[src/rtl/alu_mc_if.sv]
// Operand/result handshake bundle for alu_mc: valid/ready on the way in,
// valid/ready on the way out, plus result flags.
interface alu_mc_if #(
  parameter int WIDTH = 16
) ();
  logic             in_valid;
  logic             in_ready;
  logic [WIDTH-1:0] A;
  logic [WIDTH-1:0] B;
  logic [3:0]       Op;
  logic             sign;
  logic             out_valid;
  logic             out_ready;
  logic [WIDTH-1:0] Out;
  logic             OFL;
  logic             Zero;
  logic             DZ;

  modport master (
    output in_valid, A, B, Op, sign, out_ready,
    input  in_ready, out_valid, Out, OFL, Zero, DZ
  );

  modport slave (
    input  in_valid, A, B, Op, sign, out_ready,
    output in_ready, out_valid, Out, OFL, Zero, DZ
  );
endinterface

[src/rtl/alu_mc.sv]
// Multi-cycle execute-stage ALU: single-cycle logic/arith ops, iterative
// shift-add multiply and restoring divide/remainder behind valid/ready.
module alu_mc #(
  parameter int WIDTH = 16
) (
  input logic     clk,
  input logic     rst,
  alu_mc_if.slave bus
);
  localparam int SW = $clog2(WIDTH);

  typedef enum logic [3:0] {
    OP_ADD, OP_SUB, OP_OR,  OP_AND, OP_ROL, OP_SLL, OP_ROR, OP_SRA,
    OP_SEQ, OP_SLT, OP_SLE, OP_SCO, OP_MUL, OP_DIV, OP_REM, OP_XOR
  } op_t;

  typedef enum logic [2:0] {S_IDLE, S_PREP, S_ITER, S_FIX, S_DONE} state_t;

  state_t           r_state, w_next;
  op_t              w_op, r_op;
  logic             w_in_ready, w_accept, w_multi;
  logic [WIDTH-1:0] r_out;
  logic             r_ofl, r_zero, r_dz;

  // Operand copies and iteration state for MUL/DIV/REM.
  logic [WIDTH-1:0] r_a, r_b, r_hi, r_lo, r_d;
  logic [SW-1:0]    r_cnt;
  logic             r_sign, r_neg_q, r_neg_r, r_dz_pend, r_movf;

  assign w_op       = op_t'(bus.Op);
  assign w_multi    = (w_op == OP_MUL) || (w_op == OP_DIV) || (w_op == OP_REM);
  assign w_in_ready = (r_state == S_IDLE) || ((r_state == S_DONE) && bus.out_ready);
  assign w_accept   = bus.in_valid && w_in_ready;

  assign bus.in_ready  = w_in_ready;
  assign bus.out_valid = (r_state == S_DONE);
  assign bus.Out       = r_out;
  assign bus.OFL       = r_ofl;
  assign bus.Zero      = r_zero;
  assign bus.DZ        = r_dz;

  // NOTE: every state register uses non-blocking assignment so all flops
  // sample pre-edge values and simulation matches the synthesized netlist.
  always_ff @(posedge clk) begin
    if (rst) r_state <= S_IDLE;
    else     r_state <= w_next;
  end

  // Counter starts at WIDTH-1 and ITER exits when it reaches 1; the last of
  // the WIDTH steps is folded into FIX to hit the WIDTH+2 result latency.
  always_comb begin
    // NOTE: default first, so every path assigns w_next and no latch forms.
    w_next = r_state;
    case (r_state)
      S_IDLE, S_DONE: begin
        if (w_accept)                                 w_next = w_multi ? S_PREP : S_DONE;
        else if (r_state == S_DONE && bus.out_ready)  w_next = S_IDLE;
      end
      S_PREP:  w_next = S_ITER;
      S_ITER:  if (r_cnt == SW'(1)) w_next = S_FIX;
      S_FIX:   w_next = S_DONE;
      default: w_next = S_IDLE;
    endcase
  end

  // Single-cycle result path.
  logic [WIDTH:0]     w_add, w_sub;
  logic [SW-1:0]      w_sh;
  logic [2*WIDTH-1:0] w_rol_ext, w_ror_ext;
  logic [WIDTH-1:0]   w_sra, w_sc_out;
  logic               w_lt, w_eq, w_sc_ofl;

  assign w_add     = {1'b0, bus.A} + {1'b0, bus.B};
  assign w_sub     = {1'b0, bus.B} - {1'b0, bus.A};
  assign w_sh      = bus.B[SW-1:0];
  assign w_rol_ext = {bus.A, bus.A} << w_sh;
  assign w_ror_ext = {bus.A, bus.A} >> w_sh;
  assign w_sra     = $signed(bus.A) >>> w_sh;
  assign w_eq      = (bus.A == bus.B);
  assign w_lt      = bus.sign ? ($signed(bus.A) < $signed(bus.B)) : (bus.A < bus.B);

  always_comb begin
    w_sc_out = '0;
    w_sc_ofl = 1'b0;
    case (w_op)
      OP_ADD: begin
        w_sc_out = w_add[WIDTH-1:0];
        w_sc_ofl = bus.sign ? ((bus.A[WIDTH-1] == bus.B[WIDTH-1]) && (w_add[WIDTH-1] != bus.A[WIDTH-1]))
                            : w_add[WIDTH];
      end
      OP_SUB: begin
        w_sc_out = w_sub[WIDTH-1:0];
        w_sc_ofl = bus.sign ? ((bus.A[WIDTH-1] != bus.B[WIDTH-1]) && (w_sub[WIDTH-1] != bus.B[WIDTH-1]))
                            : w_sub[WIDTH];
      end
      OP_OR:   w_sc_out = bus.A | bus.B;
      OP_AND:  w_sc_out = bus.A & bus.B;
      OP_XOR:  w_sc_out = bus.A ^ bus.B;
      OP_ROL:  w_sc_out = w_rol_ext[2*WIDTH-1:WIDTH];
      OP_SLL:  w_sc_out = bus.A << w_sh;
      OP_ROR:  w_sc_out = w_ror_ext[WIDTH-1:0];
      OP_SRA:  w_sc_out = w_sra;
      OP_SEQ:  w_sc_out = {{(WIDTH-1){1'b0}}, w_eq};
      OP_SLT:  w_sc_out = {{(WIDTH-1){1'b0}}, w_lt};
      OP_SLE:  w_sc_out = {{(WIDTH-1){1'b0}}, w_lt | w_eq};
      OP_SCO:  w_sc_out = {{(WIDTH-1){1'b0}}, w_add[WIDTH]};
      default: ;
    endcase
  end

  // One iteration step: MUL shifts {hi,lo} right after a conditional add,
  // DIV shifts {hi,lo} left and subtracts the divisor when it fits.
  logic [WIDTH-1:0]   w_mag_a, w_mag_b, w_hi_nx, w_lo_nx, w_quo, w_rem;
  logic [WIDTH:0]     w_mul_sum, w_div_sh, w_div_df;
  logic               w_qbit;
  logic [2*WIDTH-1:0] w_prod, w_sprod;
  logic [WIDTH-1:0]   w_fix_out;
  logic               w_fix_ofl, w_fix_dz, w_mul_ofl;

  assign w_mag_a   = (r_sign && r_a[WIDTH-1]) ? -r_a : r_a;
  assign w_mag_b   = (r_sign && r_b[WIDTH-1]) ? -r_b : r_b;
  assign w_mul_sum = {1'b0, r_hi} + (r_lo[0] ? {1'b0, r_d} : '0);
  assign w_div_sh  = {r_hi, r_lo[WIDTH-1]};
  assign w_div_df  = w_div_sh - {1'b0, r_d};
  assign w_qbit    = ~w_div_df[WIDTH];

  always_comb begin
    if (r_op == OP_MUL) begin
      w_hi_nx = w_mul_sum[WIDTH:1];
      w_lo_nx = {w_mul_sum[0], r_lo[WIDTH-1:1]};
    end else begin
      w_hi_nx = w_qbit ? w_div_df[WIDTH-1:0] : w_div_sh[WIDTH-1:0];
      w_lo_nx = {r_lo[WIDTH-2:0], w_qbit};
    end
  end

  assign w_prod    = {w_hi_nx, w_lo_nx};
  assign w_sprod   = r_neg_q ? -w_prod : w_prod;
  assign w_mul_ofl = r_sign ? !((&w_sprod[2*WIDTH-1:WIDTH-1]) || !(|w_sprod[2*WIDTH-1:WIDTH-1]))
                            : (|w_prod[2*WIDTH-1:WIDTH]);
  assign w_quo     = r_neg_q ? -w_lo_nx : w_lo_nx;
  assign w_rem     = r_neg_r ? -w_hi_nx : w_hi_nx;

  always_comb begin
    w_fix_out = w_sprod[WIDTH-1:0];
    w_fix_ofl = w_mul_ofl;
    w_fix_dz  = 1'b0;
    if (r_op == OP_DIV) begin
      w_fix_out = r_dz_pend ? '1 : w_quo;
      w_fix_ofl = r_movf && !r_dz_pend;
      w_fix_dz  = r_dz_pend;
    end else if (r_op == OP_REM) begin
      w_fix_out = r_dz_pend ? r_a : w_rem;
      w_fix_ofl = 1'b0;
      w_fix_dz  = r_dz_pend;
    end
  end

  always_ff @(posedge clk) begin
    if (rst) begin
      r_out  <= '0;
      r_ofl  <= 1'b0;
      r_zero <= 1'b0;
      r_dz   <= 1'b0;
    end else if (w_accept && !w_multi) begin
      r_out  <= w_sc_out;
      r_ofl  <= w_sc_ofl;
      r_zero <= (w_sc_out == '0);
      r_dz   <= 1'b0;
    end else if (r_state == S_FIX) begin
      r_out  <= w_fix_out;
      r_ofl  <= w_fix_ofl;
      r_zero <= (w_fix_out == '0);
      r_dz   <= w_fix_dz;
    end
  end

  // NOTE: working registers are left unreset; they are always loaded at
  // accept/PREP before use, and only the FSM and visible outputs need rst.
  always_ff @(posedge clk) begin
    if (w_accept && w_multi) begin
      r_a    <= bus.A;
      r_b    <= bus.B;
      r_op   <= w_op;
      r_sign <= bus.sign;
    end
    case (r_state)
      S_PREP: begin
        r_hi      <= '0;
        r_lo      <= w_mag_a;
        r_d       <= w_mag_b;
        r_cnt     <= SW'(WIDTH - 1);
        r_neg_q   <= r_sign && (r_a[WIDTH-1] ^ r_b[WIDTH-1]);
        r_neg_r   <= r_sign && r_a[WIDTH-1];
        r_dz_pend <= (r_b == '0);
        r_movf    <= r_sign && (r_a == {1'b1, {(WIDTH-1){1'b0}}}) && (r_b == '1);
      end
      S_ITER: begin
        r_hi  <= w_hi_nx;
        r_lo  <= w_lo_nx;
        r_cnt <= r_cnt - SW'(1);
      end
      default: ;
    endcase
  end
endmodule

[src/flat_wrapper.sv]
// flat-port wrapper written by rule: the top's interface ports become plain ports
module alu_mc_flat 
#(
  parameter int WIDTH = 16
)
  (clk, rst, bus_in_valid, bus_A, bus_B, bus_Op, bus_sign, bus_out_ready, bus_in_ready, bus_out_valid, bus_Out, bus_OFL, bus_Zero, bus_DZ);
  alu_mc_if #(.WIDTH(WIDTH)) bus_i ();
  input logic clk;
  input logic rst;
  input wire logic [$bits(bus_i.in_valid)-1:0] bus_in_valid;
  input wire logic [$bits(bus_i.A)-1:0] bus_A;
  input wire logic [$bits(bus_i.B)-1:0] bus_B;
  input wire logic [$bits(bus_i.Op)-1:0] bus_Op;
  input wire logic [$bits(bus_i.sign)-1:0] bus_sign;
  input wire logic [$bits(bus_i.out_ready)-1:0] bus_out_ready;
  output wire logic [$bits(bus_i.in_ready)-1:0] bus_in_ready;
  output wire logic [$bits(bus_i.out_valid)-1:0] bus_out_valid;
  output wire logic [$bits(bus_i.Out)-1:0] bus_Out;
  output wire logic [$bits(bus_i.OFL)-1:0] bus_OFL;
  output wire logic [$bits(bus_i.Zero)-1:0] bus_Zero;
  output wire logic [$bits(bus_i.DZ)-1:0] bus_DZ;
  assign bus_i.in_valid = bus_in_valid;
  assign bus_i.A = bus_A;
  assign bus_i.B = bus_B;
  assign bus_i.Op = bus_Op;
  assign bus_i.sign = bus_sign;
  assign bus_i.out_ready = bus_out_ready;
  assign bus_in_ready = bus_i.in_ready;
  assign bus_out_valid = bus_i.out_valid;
  assign bus_Out = bus_i.Out;
  assign bus_OFL = bus_i.OFL;
  assign bus_Zero = bus_i.Zero;
  assign bus_DZ = bus_i.DZ;
  alu_mc #(.WIDTH(WIDTH)) u_core (.clk(clk), .rst(rst), .bus(bus_i));
endmodule
[config.mk]
export PLATFORM = asap7
export DESIGN_NAME = alu_mc_flat
export DESIGN_NICKNAME = d
export VERILOG_FILES = /design/src/rtl/alu_mc_if.sv /design/src/rtl/alu_mc.sv /design/src/flat_wrapper.sv
export SDC_FILE = /design/constraint.sdc
export NUM_CORES = 1
export LEC_CHECK = 0
export ABC_AREA = 1
export BUFFER_PORTS_ARGS = -buffer_cell BUFx4_ASAP7_75t_R
export CAP_MARGIN = 20
export CELL_PAD_IN_SITES_DETAIL_PLACEMENT = 1
export CELL_PAD_IN_SITES_GLOBAL_PLACEMENT = 1
export CORE_MARGIN = 1
export CORE_UTILIZATION = 45
export CORNER = BC
export CTS_BUF_LIST = BUFx4_ASAP7_75t_R BUFx8_ASAP7_75t_R
export DETAILED_ROUTE_END_ITERATION = 10
export PLACE_DENSITY = 0.83
export SYNTH_ARGS = -nofsm -noshare
export SYNTH_HDL_FRONTEND = slang
export SYNTH_SLANG_ARGS = --single-unit
[constraint.sdc]
# times in ps, capacitances in fF
create_clock -name clk -period 390 [get_ports clk]
set_input_delay 19.5 -clock clk [delete_from_list [all_inputs] [get_ports clk]]
set_output_delay 19.5 -clock clk [all_outputs]
set_load 0.5 [all_outputs]
Word level (Yosys, flattened, before mapping)
Cells that the tools add are included.
{"block": "totals", "reg_bits": 115, "out_inout_bits": 21, "inputBits": 41}
{"block": "op_classes", "bitwise_logic": 6, "reduce_logical": 33, "muxes": 37, "order_cmp": 2, "addsub": 10, "shift": 4, "eq_ne": 32}
{"operator": "16-bit two-way mux", "n": 14}
{"operator": "16-bit case mux with 13 select lines", "n": 1}
{"operator": "16-bit negator", "n": 4}
{"operator": "16-bit case mux with 2 select lines", "n": 2}
{"operator": "16-bit zero test", "n": 3}
{"operator": "4-bit == test, second input constant", "n": 11}
{"operator": "16-bit == test, second input constant", "n": 2}
{"operator": "16-bit < comparator", "n": 2}
{"operator": "32-bit two-way mux", "n": 1}
{"operator": "32-bit negator", "n": 1}
{"operator": "32-bit by 4-bit left shift with 32-bit output", "n": 1}
{"operator": "32-bit by 4-bit right shift with 16-bit output", "n": 1}
{"operator": "16-bit by 16-bit adder with 17-bit output", "n": 1}
{"operator": "16-bit by 17-bit adder with 17-bit output", "n": 1}
{"operator": "17-bit AND reduction", "n": 1}
{"operator": "17-bit OR reduction", "n": 1}
{"operator": "16-bit by 16-bit subtractor with 17-bit output", "n": 1}
{"operator": "17-bit by 16-bit subtractor with 17-bit output", "n": 1}
{"operator": "16-bit bitwise AND", "n": 1}
{"operator": "16-bit == test", "n": 1}
{"operator": "4-bit by 3-bit == test with 1-bit output, second input constant", "n": 4}
{"operator": "16-bit bitwise OR", "n": 1}
{"operator": "16-bit OR reduction", "n": 1}
{"operator": "16-bit by 4-bit left shift with 16-bit output", "n": 1}
{"operator": "28 further kinds", "n": 66}

Logic depth before layout (Yosys ltp)
Gate-level depths: netlist (run 1).
{"block": "logic_depth", "ltp_word": 14, "mapped_depth": 27}

Worst setup path before layout (run 1)
Ideal clock, no wire load.
{"block": "synth_timing", "path_type": "register to register", "from": "register u_core.r_lo[15]", "to": "register u_core.r_ofl (netlist: u_core.bus.OFL)", "period_less_slack_ps": 443.9, "setup_time_ps": 15.3, "arrival_ps": 428.6, "n_path_buf": 0, "stages_incl_launch_ff": 23, "slack_ps": -53.9, "required_ps": 374.7, "path_cell_list": "DFFHQNx1 -> INVx1 -> NOR2x1 -> FAx1 -> INVx1 -> NOR2x1 -> OAI21x1 -> OAI21x1 -> AOI211x1 -> OAI21x1 -> AOI21x1 -> NAND2x1 -> NOR2x1 -> NAND3x1 -> OAI21x1 -> NAND2x2 -> XOR2x2 -> NOR2x1 -> NAND2x1 -> NOR3x1 -> OAI21x1 -> NAND2x1 -> AOI21x1"}
{"block": "synth_between", "elab_chain_len": 14}
{"item": "start, declared", "line_no": "alu_mc.sv:26", "rtl": "logic [WIDTH-1:0] r_a, r_b, r_hi, r_lo, r_d;"}
{"item": "start signal, assigned", "line_no": "alu_mc.sv:190", "rtl": "r_lo <= w_mag_a;"}
{"item": "start signal, assigned", "line_no": "alu_mc.sv:200", "rtl": "r_lo <= w_lo_nx;"}
{"item": "17-bit by 16-bit subtractor with 17-bit output", "line_no": "alu_mc.sv:124", "rtl": "assign w_div_df = w_div_sh - {1'b0, r_d};"}
{"item": "16-bit two-way mux or 1-bit NOT (tied branches)", "line_no": "alu_mc.sv:132, alu_mc.sv:125"}
{"item": "16-bit two-way mux", "line_no": "alu_mc.sv:128", "rtl": "if (r_op == OP_MUL) begin"}
{"item": "32-bit negator", "line_no": "alu_mc.sv:138", "rtl": "assign w_sprod = r_neg_q ? -w_prod : w_prod;"}
{"item": "32-bit two-way mux", "line_no": "alu_mc.sv:138"}
{"item": "17-bit OR reduction", "line_no": "alu_mc.sv:139", "rtl": "assign w_mul_ofl = r_sign ? !((&w_sprod[2*WIDTH-1:WIDTH-1]) || !(|w_sprod[2*WIDTH-1:WIDTH-1]))"}
{"item": "1-bit zero test", "line_no": "alu_mc.sv:139"}
{"item": "1-bit logical OR", "line_no": "alu_mc.sv:139"}
{"item": "1-bit zero test", "line_no": "alu_mc.sv:139"}
{"item": "1-bit two-way mux (*)", "line_no": "alu_mc.sv:139"}
{"item": "1-bit two-way mux (*)", "line_no": "alu_mc.sv:152", "rtl": "end else if (r_op == OP_REM) begin"}
{"item": "1-bit two-way mux (*)", "line_no": "alu_mc.sv:148", "rtl": "if (r_op == OP_DIV) begin"}
{"item": "1-bit two-way mux (*)", "line_no": "alu_mc.sv:170", "rtl": "end else if (r_state == S_FIX) begin"}
{"item": "1-bit two-way mux (*)", "line_no": "alu_mc.sv:165", "rtl": "end else if (w_accept && !w_multi) begin"}
{"item": "end signal, assigned", "line_no": "alu_mc.sv:167", "rtl": "r_ofl <= w_sc_ofl;"}
{"item": "end signal, assigned", "line_no": "alu_mc.sv:172", "rtl": "r_ofl <= w_fix_ofl;"}
{"item": "end, declared", "line_no": "alu_mc.sv:23", "rtl": "logic r_ofl, r_zero, r_dz;"}
Every way passes the cells marked *; elsewhere a longest branch is shown, timed or not. The select of a mux whose other input is x is not followed.
A chain may end at the register's enable or synchronous reset.

Worst setup path after layout (run 1)
{"block": "layout_timing", "from": "register u_core.r_lo[15]", "to": "register u_core.r_zero (netlist: u_core.bus.Zero)"}
{"block": "layout_between", "elab_chain_len": 11}
{"item": "17-bit by 16-bit subtractor with 17-bit output", "line_no": "alu_mc.sv:124"}
{"item": "16-bit two-way mux", "line_no": "alu_mc.sv:132", "rtl": "w_hi_nx = w_qbit ? w_div_df[WIDTH-1:0] : w_div_sh[WIDTH-1:0];"}
{"item": "16-bit two-way mux", "line_no": "alu_mc.sv:128"}
{"item": "16-bit negator", "line_no": "alu_mc.sv:142", "rtl": "assign w_rem = r_neg_r ? -w_hi_nx : w_hi_nx;"}
{"item": "16-bit two-way mux", "line_no": "alu_mc.sv:142"}
{"item": "16-bit two-way mux", "line_no": "alu_mc.sv:153", "rtl": "w_fix_out = r_dz_pend ? r_a : w_rem;"}
{"item": "16-bit two-way mux", "line_no": "alu_mc.sv:152"}
{"item": "16-bit two-way mux (*)", "line_no": "alu_mc.sv:148"}
{"item": "16-bit zero test (*)", "line_no": "alu_mc.sv:173", "rtl": "r_zero <= (w_fix_out == '0);"}
{"item": "1-bit two-way mux (*)", "line_no": "alu_mc.sv:170"}
{"item": "1-bit two-way mux (*)", "line_no": "alu_mc.sv:165"}
{"item": "end signal, assigned", "line_no": "alu_mc.sv:168", "rtl": "r_zero <= (w_sc_out == '0);"}
{"item": "end signal, assigned", "line_no": "alu_mc.sv:173"}
{"item": "end, declared", "line_no": "alu_mc.sv:23"}
Marks and branches as above.

==> key figures, run 1 <==
Clock tree
  – CTS tree: done
  – Clock Latency Late Sink: 51 ps
  – H-tree depth: 4
  – CTS root buffer: BUFx8
  – Deepest clock path buffer count: 2
  – Sink Count: 115
  – Num CTS Buffers: 17
  – Clock-pin slew on the worst setup and hold paths: 13 ps

GRT
  – Global route overflow: 0
  – Vias in the first global route: 19,800
  – Largest net degree at the start of global routing: 53
  – Total GRT Usage: 15.8%
  – Global-route wire length before repair: 11,500 microns

Timing
  – Max-slew headroom: 61.4%
  – Worst Tran Pin Value: 123 ps
  – Worst setup margin: -54.4 ps
  – Count of final max-slew check failures: 0
  – Final hold vios: 0
  – Crit path time final: 444 ps
  – RSZ-0062 raised after global routing: yes
  – Final hold slack: 1.83 ps
  – Fmax: 2250 MHz
  – # setup viols final: 16
  – Clk_skew: 4.89 ps
  – Final cycle utilization of the critical path: 114%

Placed design
  – GPL Wtd Cong: 0.655
  – Dpl cell area: 256 sq um
  – Hpwl dp: 5810 microns
  – Pre-CTS WS: -39.3 ps
  – IO buf count: 61
  – Placed cell count: 2,573

Logic synthesis
  – Post-Syn Nets: 2,187
  – Avg Cell Area, Syn: 0.105 sq um
  – Synth unique cells: 44
  – Sequential fraction of the synthesis area: 15.0%
  – Ys async rst share: 0%
  – Yosys warns: 1
  – Synthesized instance count: 2,138
  – #FFs+latches synth: 115
  – Mapped cell area: 224 sq um
  – Most used DFF post-synth: DFFHQNx1

Layout
  – Layout Cells excl Fill: 2,658
  – Cell area after layout: 267 sq um
  – Area growth from synthesis to layout: 18.9%
  – Share of cells above drive strength 1: 35.8%
  – Commonest non-fill, non-tap cell in the layout: BUFx3
  – # diodes: 0
  – FILL cells: 3,803
  – Commonest non-fill, non-tap cells in the layout: BUFx3, INVx1, AO21x1, NOR2x1, NAND2x1
  – Layout Nets: 2,530

Floorplan
  – Area of the die: 592 sq um
  – I/O pin cnt: 62
  – Core region area: 493 sq um
  – Die W: 24.3 microns
  – Starting density of the core: 45.5%
  – Chip height: 24.3 microns
  – Row cnt: 82

Pwr
  – Total power: 0.00642 W
  – LEAKAGE: 192 nW
  – VDD IR max: 0.00881 V
  – PwrDens: 24,100 nW/um^2

Worst setup path
  – Crit path from: u_core.r_lo[15]
  – CP endpoint kind: register
  – CP arrival: 483 ps
  – WP data required: 429 ps
  – Crit-path slowest cell: DFFHQNx1
  – Worst r2r dst: u_core.bus.Zero
  – CP startpoint kind: register
  – Largest stage delay, worst path: 44 ps
  – Top cell by count, worst path: OAI21x1
  – Crit Path Category: register to register
  – Critical path endpoint: u_core.bus.Zero
  – FF-to-FF path depth: 25
  – Worst r2r src: u_core.r_lo[15]
  – Crit-path max FO: 4
  – Reg2reg setup slack: -54 ps

Outcome
  – Outcome: finished, violations left
  – Failing checks: setup timing

Detailed routing
  – Post-DR vias/cell: 7.97
  – Vias: 21,200
  – Avg WL per Cell: 3.04 microns
  – First-iteration detailed-routing DRC count: 417
  – DRC viols: 0
  – DR pass1 iterations: 4
  – DRT Wirelength: 8070 microns
  – Post-route ant nets: 0

Hold path
  – Hold Path Class: input port to register

Job
  – Max_cap viols: 0
## critical path: cells and delay by family, from the launching register on
family          cells  cell delay, ps
compound gates      9             128
buf+inv             5              89
simple gates       10             137
flops               1              44
fa+ha+maj           1              26
## what timing repair did
| item | CTS | global route |
|---|---|---|
| pin swaps | 39 | 34 |
| gates resized for setup | 18 | 13 |
| hold buffers | 17 | 0 |
| gates cloned | 0 | 1 |
| setup endpoints to repair | 12 | 16 |
| hold endpoints to repair | 18 | 0 |
| setup buffers | 22 | 14 |
## Yosys cell counts, types with 13 or more instances
cell type	number	area share (%)
BUFx2	84	2.7
XOR2x2	86	6.1
OA21x2	87	4.0
AO21x1	263	10
OA211x2	26	1.4
NAND3x1	31	2.2
AO22x1	26	1.5
NAND2x1	217	8.5
XNOR2x2	22	1.6
AND2x2	142	5.5
DFFHQNx1	115	15
AOI21x1	122	6.3
AND3x1	75	2.9
AO221x1	18	1.2
OR2x2	13	0.51
INVx1	287	5.6
NOR2x1	270	11
OAI21x1	127	6.6
## metal layers
layer / up-vias / global-route usage [%] / wire length, microns
M1: 7732 / - / -
M2: 11600 / 32.6 / 2540
M3: 1577 / 35.7 / 4260
M4: 230 / 4.01 / 977
M5: 4 / 3.85 / 297
M6: 0 / 0 / 4
M7: - / 0 / 0
## final cells by class
class,instances,area [sq um],area share (%)
Clock buffer,17,2.97,1.12
Clock inverter,15,1.53,0.574
Inverter,295,13.1,4.93
Multi-Input combinational cell,1632,172,64.5
Sequential cell,115,33.6,12.6
Tap cell,164,4.78,1.79
Timing Repair Buffer,420,38.7,14.5
## logic make-up (layout without fill, tap and decap cells)
family / Yosys count / count (layout) / share of synthesized area (%)
AOI/OAI and AO/OA: 705 / 705 / 33.6
xor gates and xnor gates: 111 / 111 / 7.96
adders and majority gates: 11 / 11 / 0.904
buffers and inverters: 391 / 747 / 9.20
DFF: 115 / 115 / 15.0
and+or+nand+nor: 805 / 805 / 33.4
## power by group
| part | leakage (nW) | total (W) | internal (W) | switching (W) |
|---|---|---|---|---|
| clock network | 3.58 | 0.000449 | 0.000220 | 0.000229 |
| registers | 18.3 | 0.000856 | 0.000688 | 0.000168 |
| logic | 170 | 0.00511 | 0.00235 | 0.00277 |
| total | 192 | 0.00642 | 0.00326 | 0.00316 |
## through the flow
step | utilization (%) | TNS [ps]
floorplan | - | -206
global placement | 52.0 | -142
detailed placement | 52.0 | -272
CTS | 53.8 | -126
global route | 54.1 | -605
finish | 54.1 | -466
## how the worst min path moves through the flow
stage / from / slack [ps] / cells past startpoint / to
2_1_floorplan: rst / 16 / 1 / u_core.r_state[1]
3_3_place_gp: u_core.r_op[3] / 37 / 1 / u_core.r_op[3]
3_5_place_dp: u_core.r_op[3] / 37 / 1 / u_core.r_op[3]
4_1_cts: bus_B[6] / 0.4 / 3 / u_core.r_b[6]
5_1_grt: bus_B[6] / 0.3 / 3 / u_core.r_b[6]
6_report: bus_B[6] / 2 / 3 / u_core.r_b[6]
## state kept, by name, summed over array words and instances, names as in the netlist, 3 cells and up
name            flops
u_core.bus.Out     16
u_core.r_a         16
u_core.r_b         16
u_core.r_cnt        4
u_core.r_d         16
u_core.r_hi        16
u_core.r_lo        16
u_core.r_op         4
u_core.r_state      3
Note: power is estimated with default switching activity, not from simulation.
==> inputs of run 2 (changes only) <==
ABC_AREA = unset   (was 1)
CORE_UTILIZATION = 25   (was 45)
PLACE_DENSITY = 0.52   (was 0.83)
==> key figures, run 2 <==
Logic synthesis
  – Avg Cell Area, Syn: 0.113 sq um (+7.7%)
  – Synthesized instance count: 2,004 (-6.3%)
  – Most numerous cell in the Yosys netlist: AO21x1
  – Ys async rst share: 0% (unchanged)
  – Sequential fraction of the synthesis area: 14.8% (-0.15 points)
  – Yosys top cell area share: 14.8% (-0.15 points)
  – #FFs+latches synth: 115 (unchanged)
  – Synth top area cells: DFFHQNx1, AO21x1, XNOR2x2
  – Cell accounting for the most synthesized area: DFFHQNx1
  – Mapped cell area: 226 sq um (+0.98%)
  – Most used DFF post-synth: DFFHQNx1
  – Yosys warns: 1 (unchanged)
  – Synth unique cells: 54 (+23%)
  – Post-Syn Nets: 2,053 (-6.1%)
  – List of most frequent post-synthesis cells: AO21x1, BUFx2, INVx1

Clock tree
  – Sink Count: 115 (unchanged)
  – H-tree depth: 4 (unchanged)
  – Clock Latency Late Sink: 54 ps (+3 ps)
  – Num CTS Buffers: 17 (unchanged)
  – Deepest clock path buffer count: 2 (unchanged)
  – Clock-pin slew on the worst setup and hold paths: 16 ps (+3 ps)
  – CTS tree: done
  – CTS root buffer: BUFx8

GRT
  – M3 Use GR: 19.4% (-16 points)
  – Largest net degree at the start of global routing: 77 (+45%)
  – M2 GRT Util: 21.6% (-11 points)
  – Vias in the first global route: 19,200 (-3.0%)
  – GRT busiest layer: M2
  – Total GRT Usage: 9.08% (-6.8 points)
  – Global-route wire length before repair: 11,600 microns (+0.71%)
  – Grt M4 use: 1.40% (-2.6 points)
  – Global route overflow: 0 (unchanged)

Worst setup path
  – CP endpoint kind: register
  – Crit Path Category: register to register
  – CP arrival: 493 ps (+10 ps)
  – WP data required: 431 ps (+2 ps)
  – Crit-path max FO: 6 (+2)
  – CP startpoint kind: register

Pwr
  – Clock power frac: 6.5% (-0.5 points)
  – VDD IR max: 0.00723 V (-18%)
  – Part of the power in registers: 13.6% (+0.3 points)
  – Comb power frac: 79.9% (+0.2 points)
  – PwrDens: 26,000 nW/um^2 (+8.2%)
  – LEAKAGE: 194 nW (+1.1%)
  – Net Sw Power: 0.00297 W (-6.1%)
  – Total power: 0.00710 W (+11%)
  – Power Internal: 0.00412 W (+27%)
  – Net Sw Frac: 41.9% (-7.4 points)

Hold path
  – Hold Path Class: input port to register

Timing
  – Final hold vios: 0 (unchanged)
  – Fmax: 2210 MHz (-1.7%)
  – Worst setup margin: -62.2 ps (-7.79 ps)
  – Crit path time final: 452 ps (+7.79 ps)
  – RSZ-0062 raised after global routing: yes
  – Clk_skew: 7.68 ps (+2.79 ps)
  – Final cycle utilization of the critical path: 116% (+2.0 points)
  – Count of final max-slew check failures: 0 (unchanged)
  – Total Neg Setup Slack: -601 ps (-135 ps)
  – # setup viols final: 17 (+1)
  – Max-slew headroom: 46.4% (-15 points)
  – Worst Tran Pin Value: 171 ps (+48.0 ps)

Layout
  – Cell area after layout: 272 sq um (+2.1%)
  – Register area: 33.5 sq um (-0.17%)
  – FILL cells: 5,195 (+37%)
  – Commonest non-fill, non-tap cells in the layout: BUFx3, AO21x1, INVx1, AND2x2, DFFHQNx1
  – Commonest non-fill, non-tap cell in the layout: BUFx3
  – Layout Cells excl Fill: 2,626 (-1.2%)
  – Layout Nets: 2,384 (-5.8%)
  – # diodes: 0 (unchanged)
  – Area growth from synthesis to layout: 20.3%
  – Share of cells above drive strength 1: 49.5% (+14 points)
  – Multi-input logic area: 175 sq um (+1.5%)

Detailed routing
  – DR pass1 iterations: 4 (unchanged)
  – Vias: 20,900 (-1.3%)
  – Avg WL per Cell: 3.03 microns (-0.35%)
  – Post-DR vias/cell: 7.96 (-0.10%)
  – DRC viols: 0 (unchanged)
  – Post-route ant nets: 0 (unchanged)
  – First-iteration detailed-routing DRC count: 459 (+10%)
  – DRT Wirelength: 7950 microns (-1.5%)

Outcome
  – Failing checks: setup timing
  – Outcome: finished, violations left

Floorplan
  – Chip height: 32.1 microns (+32%)
  – Area of the die: 1030 sq um (+74%)
  – Die W: 32.1 microns (+32%)
  – Starting density of the core: 25.2% (-20 points)
  – I/O pin cnt: 62 (unchanged)
  – Core region area: 900 sq um (+83%)
  – Row cnt: 111 (+35%)

Placed design
  – Pre-CTS WS: -101 ps (-61.2 ps)
  – Dpl cell area: 264 sq um (+2.9%)
  – IO buf count: 61 (unchanged)
  – Placed cell count: 2,562 (-0.43%)
  – GPL Wtd Cong: 0.618 (-5.6%)
  – Hpwl dp: 6500 microns (+12%)

Job
  – Max_cap viols: 0 (unchanged)
-- run 2: changes by cell type after synthesis, sizes merged, moves of 71 or more --
| cell | before | now |
|---|---|---|
| NOR2 | 276 | 104 |
| INV | 295 | 134 |
| NAND2 | 224 | 108 |
| OR3 | 4 | 107 |
| AOI21 | 122 | 28 |
| BUF | 96 | 180 |
| OA211 | 26 | 105 |
| XNOR2 | 23 | 101 |
| OAI21 | 127 | 56 |
-- run 2: per-layer routing --
| metal | share of wire [%] | up-vias | routed length, microns |
|---|---|---|---|
| M7 | 0 | - | 0 |
| M2 | 42 | 12100 | 3370 |
| M4 | 5.6 | 69 | 443 |
| M3 | 51 | 863 | 4030 |
| M5 | 1.2 | 0 | 99 |
| M6 | 0 | 0 | 0 |
| M1 | - | 7861 | - |
-- run 2: logic make-up after synthesis --
kind of cell | share of synthesized area (%)
xor+xnor | 9.86
flops | 14.8
buf+inv | 8.77
fa+ha+maj | 2.11
compound gates | 35.2
simple gates | 29.3
-- run 2: cell type report --
| class | count | area share (%) |
|---|---|---|
| sequential | 115 | 12.3 |
| clock buffer | 18 | 1.16 |
| multi-input combinational | 1576 | 64.1 |
| inverter | 134 | 2.17 |
| clock inverter | 14 | 0.546 |
| timing repair buffer | 491 | 16.7 |
| tap | 278 | 2.98 |
-- run 2: path summary, 6_finish.rpt --
| path | start | endpoint | slack [ps] | depth (start not counted) |
|---|---|---|---|---|
| hold reg to reg | u_core.r_cnt[3] | u_core.r_cnt[3] | 47 | 1 |
| setup reg to reg | u_core.r_d[0] | u_core.bus.OFL | -62 | 20 |
| setup / recovery | u_core.r_d[0] | u_core.bus.OFL | -62 | 20 |
| hold / removal | bus_B[4] | u_core.r_b[4] | 1 | 3 |
-- run 2: what timing repair did --
action                                  4_1_cts  5_1_grt
hold endpoints to repair                     21        0
resized for setup                            24       11
hold buffers                                 10        0
endpoints found under the setup margin       18       18
gates cloned                                  1        0
setup buffers                                11       11
pin swaps                                    39       23
-- run 2: power groups by stage --
stage	registers, W	logic, W	clock network [W]
2_1_floorplan	0.000910	0.00402	0
3_3_place_gp	0.000981	0.00545	0
3_5_place_dp	0.000984	0.00548	0
4_1_cts	0.000968	0.00563	0.000465
5_1_grt	0.000981	0.00588	0.000480
6_report	0.000965	0.00567	0.000460
-- run 2: critical path: stages, from the launching register on --
cell and delay (ps):
DFFHQNx1 41, INVx1 10, AND2x2 18, FAx1 21, INVx1 9, MAJx2 21, AO211x2 21, AO31x2 19
OAI21x1 21, BUFx3 22, OR5x1 17, AND3x1 20, BUFx3 14, AND3x2 21, AND4x2 31, AND5x2 27
AO31x2 19, XNOR2x2 25, AND5x1 15, OR3x2 30, AOI21x1 11
-- run 2: metrics by stage --
| stage | hold WS [ps] | util [%] |
|---|---|---|
| after CTS | 0.431 | 30.1 |
| after floorplan | 34.2 | - |
| after detailed placement | 46.2 | 29.3 |
| after global placement | 45.6 | 29.3 |
| after global routing | 0.0734 | 30.3 |
| final | 1.38 | 30.3 |
